`src/rtl/instruction_immediate_encoder.sv`:
```
// RV32I instruction word encoder: packs register fields and a signed immediate into R/I/S/B/U/J words,
// checks immediate range/alignment, and expands the LI pseudo-op into LUI/ADDI. Valid/ready on both sides.
module instruction_immediate_encoder (
  input  logic        clk,
  input  logic        rst_n,
  input  logic        in_valid,
  output logic        in_ready,
  input  logic [2:0]  in_fmt,
  input  logic [6:0]  in_opcode,
  input  logic [4:0]  in_rd,
  input  logic [4:0]  in_rs1,
  input  logic [4:0]  in_rs2,
  input  logic [2:0]  in_funct3,
  input  logic [6:0]  in_funct7,
  input  logic [31:0] in_imm,
  output logic        out_valid,
  input  logic        out_ready,
  output logic [31:0] out_instruction,
  output logic        out_last,
  output logic        err_valid,
  output logic [1:0]  err_code
);

  typedef enum logic [1:0] {
    S_IDLE  = 2'd0,
    S_FIRST = 2'd1,
    S_LAST  = 2'd2
  } state_t;

  typedef enum logic [2:0] {
    FMT_R   = 3'd0,
    FMT_I   = 3'd1,
    FMT_S   = 3'd2,
    FMT_B   = 3'd3,
    FMT_U   = 3'd4,
    FMT_J   = 3'd5,
    FMT_LI  = 3'd6,
    FMT_RSV = 3'd7
  } fmt_t;

  localparam logic [6:0] OP_LUI    = 7'b0110111;
  localparam logic [6:0] OP_OP_IMM = 7'b0010011;

  localparam logic [1:0] ERR_NONE  = 2'd0;
  localparam logic [1:0] ERR_RANGE = 2'd1;
  localparam logic [1:0] ERR_ALIGN = 2'd2;
  localparam logic [1:0] ERR_FMT   = 2'd3;

  // ---------------------------------------------------------------------------
  // Field packers, one per base format
  // ---------------------------------------------------------------------------
  function automatic logic [31:0] enc_r(input logic [6:0] f7, input logic [4:0] rs2,
                                        input logic [4:0] rs1, input logic [2:0] f3,
                                        input logic [4:0] rd, input logic [6:0] op);
    return {f7, rs2, rs1, f3, rd, op};
  endfunction

  function automatic logic [31:0] enc_i(input logic [11:0] imm, input logic [4:0] rs1,
                                        input logic [2:0] f3, input logic [4:0] rd,
                                        input logic [6:0] op);
    return {imm, rs1, f3, rd, op};
  endfunction

  function automatic logic [31:0] enc_s(input logic [31:0] imm, input logic [4:0] rs2,
                                        input logic [4:0] rs1, input logic [2:0] f3,
                                        input logic [6:0] op);
    return {imm[11:5], rs2, rs1, f3, imm[4:0], op};
  endfunction

  function automatic logic [31:0] enc_b(input logic [31:0] imm, input logic [4:0] rs2,
                                        input logic [4:0] rs1, input logic [2:0] f3,
                                        input logic [6:0] op);
    return {imm[12], imm[10:5], rs2, rs1, f3, imm[4:1], imm[11], op};
  endfunction

  function automatic logic [31:0] enc_u(input logic [19:0] upper, input logic [4:0] rd,
                                        input logic [6:0] op);
    return {upper, rd, op};
  endfunction

  function automatic logic [31:0] enc_j(input logic [31:0] imm, input logic [4:0] rd,
                                        input logic [6:0] op);
    return {imm[20], imm[10:1], imm[11], imm[19:12], rd, op};
  endfunction

  // ---------------------------------------------------------------------------
  // Request decode and range checks
  // ---------------------------------------------------------------------------
  state_t             state;
  fmt_t               fmt;
  logic               accept;
  logic signed [31:0] simm;
  logic               fits_12;
  logic               fits_b;
  logic               fits_j;
  logic [11:0]        li_lo;
  logic [19:0]        li_hi;
  logic [31:0]        first_word;
  logic [31:0]        second_word;
  logic               two_words;
  logic [1:0]         enc_err;
  logic [31:0]        pending_word;

  assign fmt  = fmt_t'(in_fmt);
  assign simm = $signed(in_imm);

  assign fits_12 = (simm >= -32'sd2048)    && (simm <= 32'sd2047);
  assign fits_b  = (simm >= -32'sd4096)    && (simm <= 32'sd4094);
  assign fits_j  = (simm >= -32'sd1048576) && (simm <= 32'sd1048574);

  // ADDI sign-extends its 12 bits, so the upper part absorbs a borrow when bit 11 is set.
  assign li_lo = in_imm[11:0];
  assign li_hi = in_imm[31:12] + {19'd0, in_imm[11]};

  // A single-word request can follow a retiring word on the same edge.
  assign in_ready = rst_n & ((state == S_IDLE) | ((state == S_LAST) & out_ready));
  assign accept   = in_valid & in_ready;

  always_comb begin
    // NOTE: every signal driven here gets a default first so no path can infer a latch.
    first_word  = '0;
    second_word = '0;
    two_words   = 1'b0;
    enc_err     = ERR_NONE;

    case (fmt)
      FMT_R: begin
        first_word = enc_r(in_funct7, in_rs2, in_rs1, in_funct3, in_rd, in_opcode);
      end
      FMT_I: begin
        if (!fits_12) enc_err = ERR_RANGE;
        else first_word = enc_i(in_imm[11:0], in_rs1, in_funct3, in_rd, in_opcode);
      end
      FMT_S: begin
        if (!fits_12) enc_err = ERR_RANGE;
        else first_word = enc_s(in_imm, in_rs2, in_rs1, in_funct3, in_opcode);
      end
      FMT_B: begin
        if (!fits_b)        enc_err = ERR_RANGE;
        else if (in_imm[0]) enc_err = ERR_ALIGN;
        else first_word = enc_b(in_imm, in_rs2, in_rs1, in_funct3, in_opcode);
      end
      FMT_U: begin
        if (in_imm[11:0] != 12'd0) enc_err = ERR_RANGE;
        else first_word = enc_u(in_imm[31:12], in_rd, in_opcode);
      end
      FMT_J: begin
        if (!fits_j)        enc_err = ERR_RANGE;
        else if (in_imm[0]) enc_err = ERR_ALIGN;
        else first_word = enc_j(in_imm, in_rd, in_opcode);
      end
      FMT_LI: begin
        if (li_hi == 20'd0) begin
          first_word = enc_i(li_lo, 5'd0, 3'b000, in_rd, OP_OP_IMM);
        end else if (li_lo == 12'd0) begin
          first_word = enc_u(li_hi, in_rd, OP_LUI);
        end else begin
          first_word  = enc_u(li_hi, in_rd, OP_LUI);
          second_word = enc_i(li_lo, in_rd, 3'b000, in_rd, OP_OP_IMM);
          two_words   = 1'b1;
        end
      end
      default: begin
        enc_err = ERR_FMT;
      end
    endcase
  end

  // ---------------------------------------------------------------------------
  // Output FSM with registered outputs
  // ---------------------------------------------------------------------------
  always_ff @(posedge clk or negedge rst_n) begin
    if (!rst_n) begin
      state           <= S_IDLE;
      out_valid       <= 1'b0;
      out_instruction <= '0;
      out_last        <= 1'b0;
      err_valid       <= 1'b0;
      err_code        <= ERR_NONE;
      pending_word    <= '0;
    end else begin
      // NOTE: non-blocking assignments keep every register update on the same clock edge.
      err_valid <= 1'b0;

      if (accept) begin
        if (enc_err != ERR_NONE) begin
          err_valid <= 1'b1;
          err_code  <= enc_err;
          state     <= S_IDLE;
          out_valid <= 1'b0;
          out_last  <= 1'b0;
        end else begin
          out_instruction <= first_word;
          pending_word    <= second_word;
          out_valid       <= 1'b1;
          if (two_words) begin
            state    <= S_FIRST;
            out_last <= 1'b0;
          end else begin
            state    <= S_LAST;
            out_last <= 1'b1;
          end
        end
      end else if ((state == S_FIRST) && out_ready) begin
        out_instruction <= pending_word;
        out_last        <= 1'b1;
        state           <= S_LAST;
      end else if ((state == S_LAST) && out_ready) begin
        state     <= S_IDLE;
        out_valid <= 1'b0;
        out_last  <= 1'b0;
      end
    end
  end

endmodule

```
`config.mk`:
```
export PLATFORM = asap7
export DESIGN_NAME = instruction_immediate_encoder
export DESIGN_NICKNAME = d
export VERILOG_FILES = /design/src/rtl/instruction_immediate_encoder.sv
export SDC_FILE = /design/constraint.sdc
export NUM_CORES = 1
export LEC_CHECK = 0
export ABC_AREA = 0
export BUFFER_PORTS_ARGS = -buffer_cell BUFx4_ASAP7_75t_R
export CAP_MARGIN = 20
export CORE_MARGIN = 1
export CORE_UTILIZATION = 40
export CORNER = BC
export DETAILED_ROUTE_END_ITERATION = 8
export PLACE_DENSITY = 0.63
export SLEW_MARGIN = 20
export SYNTH_ARGS = -nofsm -noshare
export SYNTH_HDL_FRONTEND = slang
export SYNTH_SLANG_ARGS = --single-unit
```
`constraint.sdc`:
```
# times in ps, capacitances in fF
create_clock -name clk -period 400 [get_ports clk]
set_input_delay 80 -clock clk [delete_from_list [all_inputs] [get_ports clk]]
set_output_delay 80 -clock clk [all_outputs]
set_load 3 [all_outputs]
```
Word-level counts from Yosys, hierarchy flattened
Cells that the tools add are included.

Input port bits: 71. Register bits after elaboration: 71. Output and inout port bits: 38.

Order comparisons: 6. Equality and inequality tests: 10. Reductions and logical operators: 20. $add $sub $neg: 1. Bitwise operators: 5. Muxes and demuxes: 39.

Operator list (number): 2-to-1 mux 32 bit (14); case mux 32 bit (7 select lines) (1); greater-or-equal comparator 32 x 12 -> 1 bit, second input constant (1); greater-or-equal comparator 32 x 13 -> 1 bit, second input constant (1); greater-or-equal comparator 32 x 21 -> 1 bit, second input constant (1); <= comparator 32 x 12 -> 1 bit, second input constant (1); <= comparator 32 x 13 -> 1 bit, second input constant (1); <= comparator 32 x 21 -> 1 bit, second input constant (1); adder 20 x 1 -> 20 bit (1); zero test 20 bit (1); 2-to-1 mux 2 bit (8); 2-to-1 mux 1 bit (15); zero test 12 bit (1); nonzero test 12 bit (1); case mux 2 bit (5 select lines) (1); equality test 3 bit, second input constant (3); AND reduction 2 bit (4); equality test 3 x 2 -> 1 bit, second input constant (2); nonzero test 2 bit (3); logical AND 1 bit (5); != test 2 bit, second input constant (2); OR reduction 2 bit (2); AND 1 bit (3); equality test 3 x 1 -> 1 bit, second input constant (1); other kinds (7) (7).

Depth between registers and ports, before layout
Gate-level depths: netlist (run 1).

Word-level depth: 7. Depth in mapped cells: 11. Mapped depth without buffers: 8.

Least setup slack after synthesis (run 1)
OpenSTA, ideal clock, no wires.

Path kind: input-to-reg. Start point: input port in_imm[18]. End point: register out_instruction[0]. Data arrival time: 309.0 ps. Slack: 76.3 ps. Stages: 10. Buffers on the path: 2. Cells stage by stage: BUFx3 OR4x1 OR2x2 OR5x1 AO31x2 AO21x1 AND3x1 BUFx2 AOI22x1 OA22x2.

Longest elaborated chain between the ends: 7.

Ends and longest elaborated chain: start, declared (RTL line 15) `input logic [31:0] in_imm,`; greater-or-equal comparator 32 x 21 -> 1 bit, or another cell as far along (RTL line 109) `assign fits_j = (simm >= -32'sd1048576) && (simm <= 32'sd1048574);`; logical AND 1 bit, on equally long branches (RTL line 109, 107, 108); 2-to-1 mux 2 bit, or another cell as far along (RTL line 148) `if (!fits_j) enc_err = ERR_RANGE;`; case mux 2 bit (5 select lines) (RTL line 126) `case (fmt)`; nonzero test 2 bit (RTL line 186) `if (enc_err != ERR_NONE) begin`; != test 2 bit (no line); AND reduction 2 bit (no line); end signal, assigned (RTL line 193) `out_instruction <= first_word;`; end signal, assigned (RTL line 205) `out_instruction <= pending_word;`; end, declared (RTL line 18) `output logic [31:0] out_instruction,`.

Parallel ways exist; a longest one is shown, timed or not. The select of a mux whose other input is x is not followed. A chain may end at the register's enable or synchronous reset.

Worst setup path after layout (run 1)
Start point: input port in_imm[20]. End point: register pending_word[30].

Longest elaborated chain between the ends: 7.

Ends and longest elaborated chain: greater-or-equal comparator 32 x 21 -> 1 bit, or another cell as far along (RTL line 109); logical AND 1 bit, on equally long branches (RTL line 109, 107, 108); 2-to-1 mux 2 bit, or another cell as far along (RTL line 148); case mux 2 bit (5 select lines) (RTL line 126); nonzero test 2 bit (RTL line 186); NOT 1 bit (no line); AND reduction 2 bit (no line); end signal, assigned (RTL line 194) `pending_word <= second_word;`; end, declared (RTL line 102) `logic [31:0] pending_word;`.

Parallel ways exist; a longest one is shown, timed or not.

==> impl_metrics.ini, run 1 <==
[outcome]
outcome = finished, final reports clean

[clock_network]
hold_buffers = 0
cts_setup_buffers = 0
clock_path_buffers = 2
clk_pin_slew_ps = 24
cts_buffers = 5
cts_root_buffer = BUFx4
cts_tree = built
htreeDepth = 2
cts_resized = 0
cts.sink_count = 56
clk_latency_ps = 45

[cells_and_area]
area_delta_synth_final_pct = 24.7
multiInputGateArea_sq_um = 35.4
drive_gt1_share_pct = 31.6
antenna_cells = 0
seq_area_sq_um = 21.2
fillerInstances = 842
fin_nets = 700
postLayoutCellArea_sq_um = 77.8
utilization_pct = 51.5

[synth]
synth_area_leader_cell = DFFASRHQNx1
synth_top_area_share_pct = 34.1
avgSynthCellArea_sq_um = 0.129
ys_ff_latch = 56
netlist_instances = 483
synth_area_sq_um = 62.3
ys.flop_type = DFFASRHQNx1
synth_cell_types = 38
synth.area.top_cells = DFFASRHQNx1 34%, AO21x1 7.2%, INVx1 5.3%
yosysWarnings = 1
ys_seq_area_share_pct = 34.1
synthArstFlopShare_pct = 100

[hold_path]
hold_depth = 1
hp-start = out_instruction[31]$_DFFE_PN0P_
hp-class = reg2reg
hold_end = out_instruction[31]$_DFFE_PN0P_

[pwr]
p_seq_share_pct = 36.1
vdd_drop_max_uv = 2760
p_int_mw = 0.566
power.total_mw = 0.903
p_leak_nw = 39.1
p_sw_share_pct = 37.4
p_clk_share_pct = 14.0
p_comb_share_pct = 49.9
p_sw_mw = 0.337
power_density_nw_per_um2 = 11600

[timing]
slew_headroom_pct = 52.7
hold_violations = 0
slew_violations = 0
fin_crit_ps = 319
rsz0062_at_grt = no
post-route-period-util_pct = 79.7
clock_skew_ps = 2.78
clock.fmax_mhz = 3140
setup_viol = 0
tightest_slew_ps = 151
fin_tns_setup_ps = 0

[floorplan]
start_util_pct = 41.3
std_cell_rows = 45
dieArea_sq_um = 210
coreArea_sq_um = 151
io_pins = 109
dieHeight_um = 14.5
die_w_um = 14.5

[setup_path]
reg2reg_slack_ps = 144
worstRegToRegCells = 6
crit_required_ps = 432
r2r_start = out_last$_DFFE_PN0P_
worstSetupPathType = in2reg
cp.arrival_ps = 351
timing.rr.end = pending_word[30]$_DFFE_PN0P_
critPathMaxFanout = 14
cp-end-kind = register
critPathLaunchType = primary input

[global_routing]
overflow = 0
groute.usage.overall_pct = 10.0
grt_pass1_vias = 4901
grt_max_degree = 57
grt_pass1_wl_um = 2650

[routing]
via_count = 5558
via_per_inst = 7.72
dr.first_iter.drc_count = 116
ant_nets = 0
m4_length_um = 198
route.m3.wl_um = 851
wirelength_m2_um = 653
wl_per_cell_um = 2.45
drcViolationCount = 0
dr.pass1.iters = 3
routed_wl_um = 1770

[placed_design]
dp.final_hpwl_um = 1390
placedInstanceArea_sq_um = 76.6
place_congestion = 0.586
port_buffers = 108

[run]
cap_violations = 0
logic make-up after synthesis:
kind of cell	Yosys count	share of synthesized area (%)
flops	56	34.1
xor+xnor	4	1.03
simple gates	137	20.8
buf+inv	106	9.03
other cells	1	0.0702
compound gates	179	35.1
Yosys cell counts, types with 8 or more instances:
library cell / number
OAI22x1: 8
INVx1: 76
NOR2x1: 14
OR3x1: 12
AND3x1: 29
BUFx2: 26
AO32x1: 23
NAND2x1: 17
OAI21x1: 9
AND4x1: 12
AO221x1: 22
AND2x2: 24
OA21x2: 19
AO21x1: 51
DFFASRHQNx1: 56
critical path, stage by stage:
cell and delay, ps:
BUFx4 19, OR5x1 39, OR3x2 33, OR5x1 33, AND4x1 18, AOI221x1 17, AND3x1 53, BUFx3 27
AND3x1 18, AO21x1 12
how the worst max path moves through the flow:
stage | slack [ps] | to | startpoint | cells past startpoint
3_3_place_gp | 41 | pending_word[31]$_DFFE_PN0P_ | in_imm[20] | 10
4_1_cts | 84 | pending_word[30]$_DFFE_PN0P_ | in_imm[20] | 10
5_1_grt | 76 | pending_word[30]$_DFFE_PN0P_ | in_imm[20] | 10
6_report | 81 | pending_word[30]$_DFFE_PN0P_ | in_imm[20] | 10
2_1_floorplan | 76 | out_instruction[0]$_DFFE_PN0P_ | in_imm[18] | 10
3_5_place_dp | 36 | pending_word[31]$_DFFE_PN0P_ | in_imm[20] | 10
layout by cell type, fill, tap and decap left out, types with 7 or more instances in the layout:
master       Yosys  layout
AND2x2          24      24
OR3x1           12      12
NAND2x1         17      17
OA211x2          7       7
OR2x2            7       7
NOR2x1          14      14
INVx1           76      76
TIEHIx1          1      56
OAI21x1          9       9
BUFx4            0     113
DFFASRHQNx1     56      56
OR4x1            7       7
OAI22x1          8       8
AO221x1         22      22
AND3x1          29      29
AO21x1          51      51
AO22x1           7       7
OA21x2          19      19
AND4x1          12      12
AO32x1          23      23
state kept, by name, summed over array words and instances, names as in the netlist:
name             flops
err_valid            1
out_last             1
out_instruction     32
err_code             2
state                1
pending_word        18
out_valid            1
layout make-up:
class                      count  area share [%]
tie                           56            3.15
multi-input combinational    320            45.6
inverter                      76            4.27
clock buffer                   6           0.956
clock inverter                 2           0.525
sequential                    56            27.3
tap                           90            3.37
timing repair buffer         114            14.8
metrics by stage:
stage	hold slack (ps)	worst slack [ps]	instances
after floorplan	36.9	76.3	538
after global placement	38.2	40.9	712
after detailed placement	38.2	35.9	712
after CTS	38.8	83.9	720
after global routing	39.6	75.6	720
final	38.6	81.4	720
power by group through the flow:
stage                     logic [mW]  registers [mW]  clock network, mW
after floorplan                0.289           0.327                  0
after global placement         0.450           0.332                  0
after detailed placement       0.452           0.332                  0
after CTS                      0.453           0.326              0.127
after global routing           0.469           0.330              0.133
final                          0.450           0.326              0.126
metal layers:
metal | share of wire (%) | track usage (%) | up-vias
M3 | 48 | 20.3 | 413
M2 | 37 | 23.2 | 3057
M7 | 0 | 0 | -
M4 | 11 | 2.45 | 75
M1 | - | - | 2013
M5 | 3.5 | 2.71 | 0
M6 | 0 | 0 | 0
Power figures use the tool's default switching activity.
==> inputs of run 2 (changes only) <==
ABC_AREA = 1   (was 0)
clock period = 292 ps   (was 400 ps; I/O delays follow)
==> run 2 against run 1 <==
Effect of this change:
- clock power up 36%
- largest power group unchanged
- sequential power up 41%
- critical endpoint is now out_instruction[21]$_DFFE_PN0P_
- combinational power up 81%
==> impl_metrics.ini, run 2 <==
[routing]
ant_nets = 0
via_count = 7046
via_per_inst = 6.59
dr.first_iter.drc_count = 115
dr.pass1.iters = 4
drcViolationCount = 0
routed_wl_um = 2250
wl_per_cell_um = 2.10

[synth]
synth_top_area_share_pct = 23.9
ys.flop_type = DFFASRHQNx1
synth_compound_area_share_pct = 28.1
synth_area_leader_cell = DFFASRHQNx1
ys_seq_area_share_pct = 23.9
synth-adder-area-share_pct = 0
synth.area.top_cells = DFFASRHQNx1 24%, OAI21x1 13%, NAND2x1 11%
netlist_instances = 748
synthArstFlopShare_pct = 100
yosysWarnings = 1
synth_area_sq_um = 88.7
avgSynthCellArea_sq_um = 0.119
yosysMostFrequentCell = NAND2x1
synth_comb_area_leader = simple AND/OR/NAND/NOR gates
synth-xor-area-share_pct = 1.27
yosys.area_share.simple_pct = 36.1
ys_ff_latch = 56
netlist_top_cells_count = 108 x NAND2x1, 106 x INVx1, 99 x OAI21x1
synth_cell_types = 36

[clock_network]
cts.sink_count = 56
cts_buffers = 5
cts_setup_buffers = 0
htreeDepth = 2
clk_pin_slew_ps = 27
cts_root_buffer = BUFx4
hold_buffers = 0
clock_path_buffers = 2
cts_tree = built
clk_latency_ps = 47
cts_resized = 0

[hold_path]
hp-class = in2reg
hold_depth = 3

[pwr]
p_comb_share_pct = 56.2
power_density_nw_per_um2 = 13100
p_seq_share_pct = 31.9
p_sw_share_pct = 42.9
p_leak_nw = 64.0
power.total_mw = 1.45
vdd_drop_max_uv = 4870
p_sw_mw = 0.620
p_clk_share_pct = 11.8
p_int_mw = 0.825

[floorplan]
dieHeight_um = 16.9
coreArea_sq_um = 217
std_cell_rows = 54
dieArea_sq_um = 285
die_w_um = 16.9
start_util_pct = 41.0
io_pins = 109

[setup_path]
critPathMaxFanout = 23
path_common_cell = NOR2x1
critical_path.max_stage_delay_ps = 24
worstRegToRegCells = 7
cpLargestDelayFamily = simple AND/OR/NAND/NOR gates
cp.arrival_ps = 283
worstPathCellList = BUFx4, INVx4, NOR2x1, NAND2x1, NOR2x1, NAND2x1, NOR2x1, NOR2x2, NAND3x1, NAND2x1, NOR2x1, AOI21x1, BUFx6f, OAI21x1, OAI21x1
cp.depth = 15
crit_required_ps = 326
critPathLaunchType = primary input
cp-end-kind = register
critPathSlowestCell = BUFx6f
worstSetupPathType = in2reg
path_buf_inv = 3

[timing]
slew_headroom_pct = 47.2
clock.fmax_mhz = 4010
clock_skew_ps = 3.59
tightest_slew_ps = 169
setup_viol = 0
fin_crit_ps = 249
hold_violations = 0
rsz0062_at_grt = no
post-route-period-util_pct = 85.4
fin_tns_setup_ps = 0
slew_violations = 0
hold_ws_ps = 25.5

[placed_design]
port_buffers = 108
dp.final_hpwl_um = 1940
place_congestion = 0.609

[cells_and_area]
layout_common_cells = 113 x BUFx4, 108 x NAND2x1, 106 x INVx1
antenna_cells = 0
utilization_pct = 50.8
area_delta_synth_final_pct = 24.0
largest_reg_flops = 32
final_common_cell = BUFx4
top_register = out_instruction
drive_gt1_share_pct = 29.1
fin_nets = 1032
reg_top3 = out_instruction x32, pending_word x18, err_code x2

[global_routing]
grt_max_degree = 57
grt_pass1_wl_um = 3520
overflow = 0
groute.usage.overall_pct = 9.85
grt_pass1_vias = 6561

[run]
cap_violations = 0

[outcome]
outcome = finished, final reports clean
-- run 2: per-stage QoR --
step           cells  setup WS [ps]  cell area [sq um]
6_report        1070           42.7                110
5_1_grt         1070           37.8                110
4_1_cts         1070           51.1                110
3_5_place_dp    1062          0.815                109
3_3_place_gp    1062           2.34                109
2_1_floorplan    803           2.39               91.1
-- run 2: final cells by class --
type	count	area, sq um
Sequential cell	56	21.2
Timing Repair Buffer	190	18.9
Clock buffer	6	0.744
Inverter	112	5.06
Multi-Input combinational cell	540	58.1
Fill cell	1255	106
Clock inverter	2	0.408
Tie cell	56	2.45
Tap cell	108	3.15
-- run 2: power by group through the flow --
stage	sequential [mW]	combinational (mW)	clock (mW)
2_1_floorplan	0.465	0.564	0
3_3_place_gp	0.470	0.816	0
3_5_place_dp	0.471	0.819	0
4_1_cts	0.462	0.820	0.174
5_1_grt	0.467	0.853	0.182
6_report	0.461	0.813	0.171
-- run 2: worst register-to-register path: cells and delay by family, from the launching register on --
family	cells	stage delay [ps]
compound gates	4	98
buf+inv	2	49
flops	1	53
simple gates	1	19
-- run 2: path summary, 6_finish.rpt --
kind	startpoint	to	slack, ps
setup / recovery	in_imm[11]	out_instruction[21]$_DFFE_PN0P_	43
hold / removal	in_rd[2]	pending_word[17]$_DFFE_PN0P_	25
setup reg to reg	out_last$_DFFE_PN0P_	out_instruction[21]$_DFFE_PN0P_	63
hold reg to reg	pending_word[20]$_DFFE_PN0P_	pending_word[20]$_DFFE_PN0P_	38
max in group asynchronous	rst_n	pending_word[22]$_DFFE_PN0P_	204
min in group asynchronous	rst_n	out_valid$_DFFE_PN0P_	39
-- run 2: cell families (layout without fill, tap and decap cells) --
kind of cell / Yosys count / after routing
buffers and inverters: 151 / 310
and+or+nand+nor: 318 / 318
xor gates and xnor gates: 7 / 7
DFF: 56 / 56
AOI/OAI and AO/OA: 215 / 215
other: 1 / 56
-- run 2: routing by layer --
layer  up-vias  GRT usage, %  part of all wire [%]  wire length, um
M1        2769             -                     -                -
M4          61          2.06                   8.5              191
M5           0          2.04                   2.8               64
M3         363          19.9                    49             1100
M6           0             0                     0                0
M2        3853          23.7                    40              892
M7           -             0                     0                0
==> inputs of run 3 (changes only) <==
PLACE_DENSITY = 0.61   (was 0.63)
clock period = 300 ps   (was 292 ps; I/O delays follow)
==> run 3 against run 2 <==
Effect of this change:
- global-route usage fell by 0.13 points
- via count fell by 2.2%
- first-iteration DRC count rose by 12%
- sequential share of layout area rose by 0.53 points
- largest cell class unchanged
- largest power group unchanged
- highest routed layer unchanged
==> impl_metrics.ini, run 3 (synthesis gave the netlist of run 2 again) <==
[clock_network]
clk_pin_slew_ps = 24
cts_setup_buffers = 0
cts_tree = built
clk_latency_ps = 47
cts_resized = 0
htreeDepth = 2
cts.sink_count = 56
cts_buffers = 5
cts_root_buffer = BUFx4
hold_buffers = 0
clock_path_buffers = 2

[setup_path]
critPathMaxFanout = 23
cp-end-kind = register
crit_required_ps = 333
worstRegToRegCells = 8
cp.arrival_ps = 290
reg2reg_slack_ps = 65
worstSetupPathType = in2reg
critPathLaunchType = primary input

[placed_design]
port_buffers = 108
dp.final_hpwl_um = 1920
place_congestion = 0.613
dp_cells = 1034
pre_cts_ws_ps = -0.976
placedInstanceArea_sq_um = 106

[timing]
fin_crit_ps = 257
fin_tns_setup_ps = 0
slew_violations = 0
setup_slack_ps = 43.1
setup_viol = 0
clock.fmax_mhz = 3890
post-route-period-util_pct = 85.6
hold_violations = 0
tightest_slew_ps = 172
hold_ws_ps = 29.0
clock_skew_ps = 2.97
slew_headroom_pct = 46.2
rsz0062_at_grt = no

[cells_and_area]
antenna_cells = 0
drive_gt1_share_pct = 27.0
utilization_pct = 49.5
postLayoutCellArea_sq_um = 107
largest_reg_flops = 32
final_common_cell = BUFx4
top_register = out_instruction
layout_common_cells = 113 x BUFx4, 108 x NAND2x1, 106 x INVx1
fillerInstances = 1234
reg_top3 = out_instruction x32, pending_word x18, err_code x2
fin_cells = 1042
fin_nets = 1004
area_delta_synth_final_pct = 20.7

[hold_path]
hp-class = in2reg
hold_depth = 3

[routing]
dr.pass1.iters = 3
routed_wl_um = 2230
ant_nets = 0
dr.first_iter.drc_count = 129
via_count = 6894
wl_per_cell_um = 2.14
drcViolationCount = 0
via_per_inst = 6.62

[run]
cap_violations = 0

[pwr]
p_seq_share_pct = 32.3
p_int_mw = 0.794
p_clk_share_pct = 12.0
p_sw_mw = 0.599
power.total_mw = 1.39
power_density_nw_per_um2 = 13000
p_comb_share_pct = 55.8
vdd_drop_max_uv = 4760
p_sw_share_pct = 43.0
p_leak_nw = 61.0

[floorplan]
die_w_um = 16.9
dieHeight_um = 16.9
dieArea_sq_um = 285
coreArea_sq_um = 217
std_cell_rows = 54
io_pins = 109
start_util_pct = 41.0

[outcome]
outcome = finished, final reports clean

[global_routing]
overflow = 0
groute.usage.overall_pct = 9.72
grt_pass1_wl_um = 3440
grt_max_degree = 57
grt_pass1_vias = 6361
## run 3: cell count changes in the layout (fill, tap and decap cells not counted)
cell,previous run,this run
BUFx3,70,47
BUFx6f,12,7
CKINVDCx5p33,1,0
INVx4,3,2
INVx5,0,2
## run 3: worst paths after layout
check                                          startpoint                               to
max in group asynchronous                           rst_n  out_instruction[21]$_DFFE_PN0P_
setup reg to reg                     out_last$_DFFE_PN0P_  out_instruction[25]$_DFFE_PN0P_
setup / recovery                                in_imm[2]  out_instruction[19]$_DFFE_PN0P_
hold reg to reg            out_instruction[6]$_DFFE_PN0P_   out_instruction[6]$_DFFE_PN0P_
hold / removal                                   in_rd[1]     pending_word[16]$_DFFE_PN0P_
min in group asynchronous                           rst_n  out_instruction[12]$_DFFE_PN0P_
## run 3: area by class of cell
class	count	area, sq um	share of cell area (%)
tie cells	56	2.45	2.29
repair buffers	162	16.2	15.1
well taps	108	3.15	2.94
flip-flops and latches	56	21.2	19.8
clock inverters	2	0.204	0.191
multi-input cells	540	58.1	54.3
clock buffers	6	0.744	0.694
inverters	112	5.06	4.72
## run 3: power groups by stage
| stage | Combinational [mW] | Clock [mW] | Sequential, mW |
|---|---|---|---|
| floorplan | 0.549 | 0 | 0.453 |
| global placement | 0.781 | 0 | 0.458 |
| detailed placement | 0.784 | 0 | 0.459 |
| CTS | 0.785 | 0.169 | 0.450 |
| global route | 0.817 | 0.177 | 0.455 |
| finish | 0.777 | 0.167 | 0.450 |
## run 3: layer usage
metal,up-vias,routed length (um),GRT usage (%)
M1,2713,-,-
M2,3758,888,23.1
M3,362,1100,19.8
M4,61,179,2.18
M5,0,62,1.97
M6,0,0,0
M7,-,0,0
## run 3: worst max-delay path, cell delays in order
cell	delay (ps)
BUFx4	19
NAND3x1	17
INVx1	19
NAND2x1	13
OAI21x1	12
OAI22x1	18
OAI21x1	19
AOI21x1	22
INVx2	10
AOI21x1	17
BUFx6f	23
OAI21x1	14
OAI21x1	8
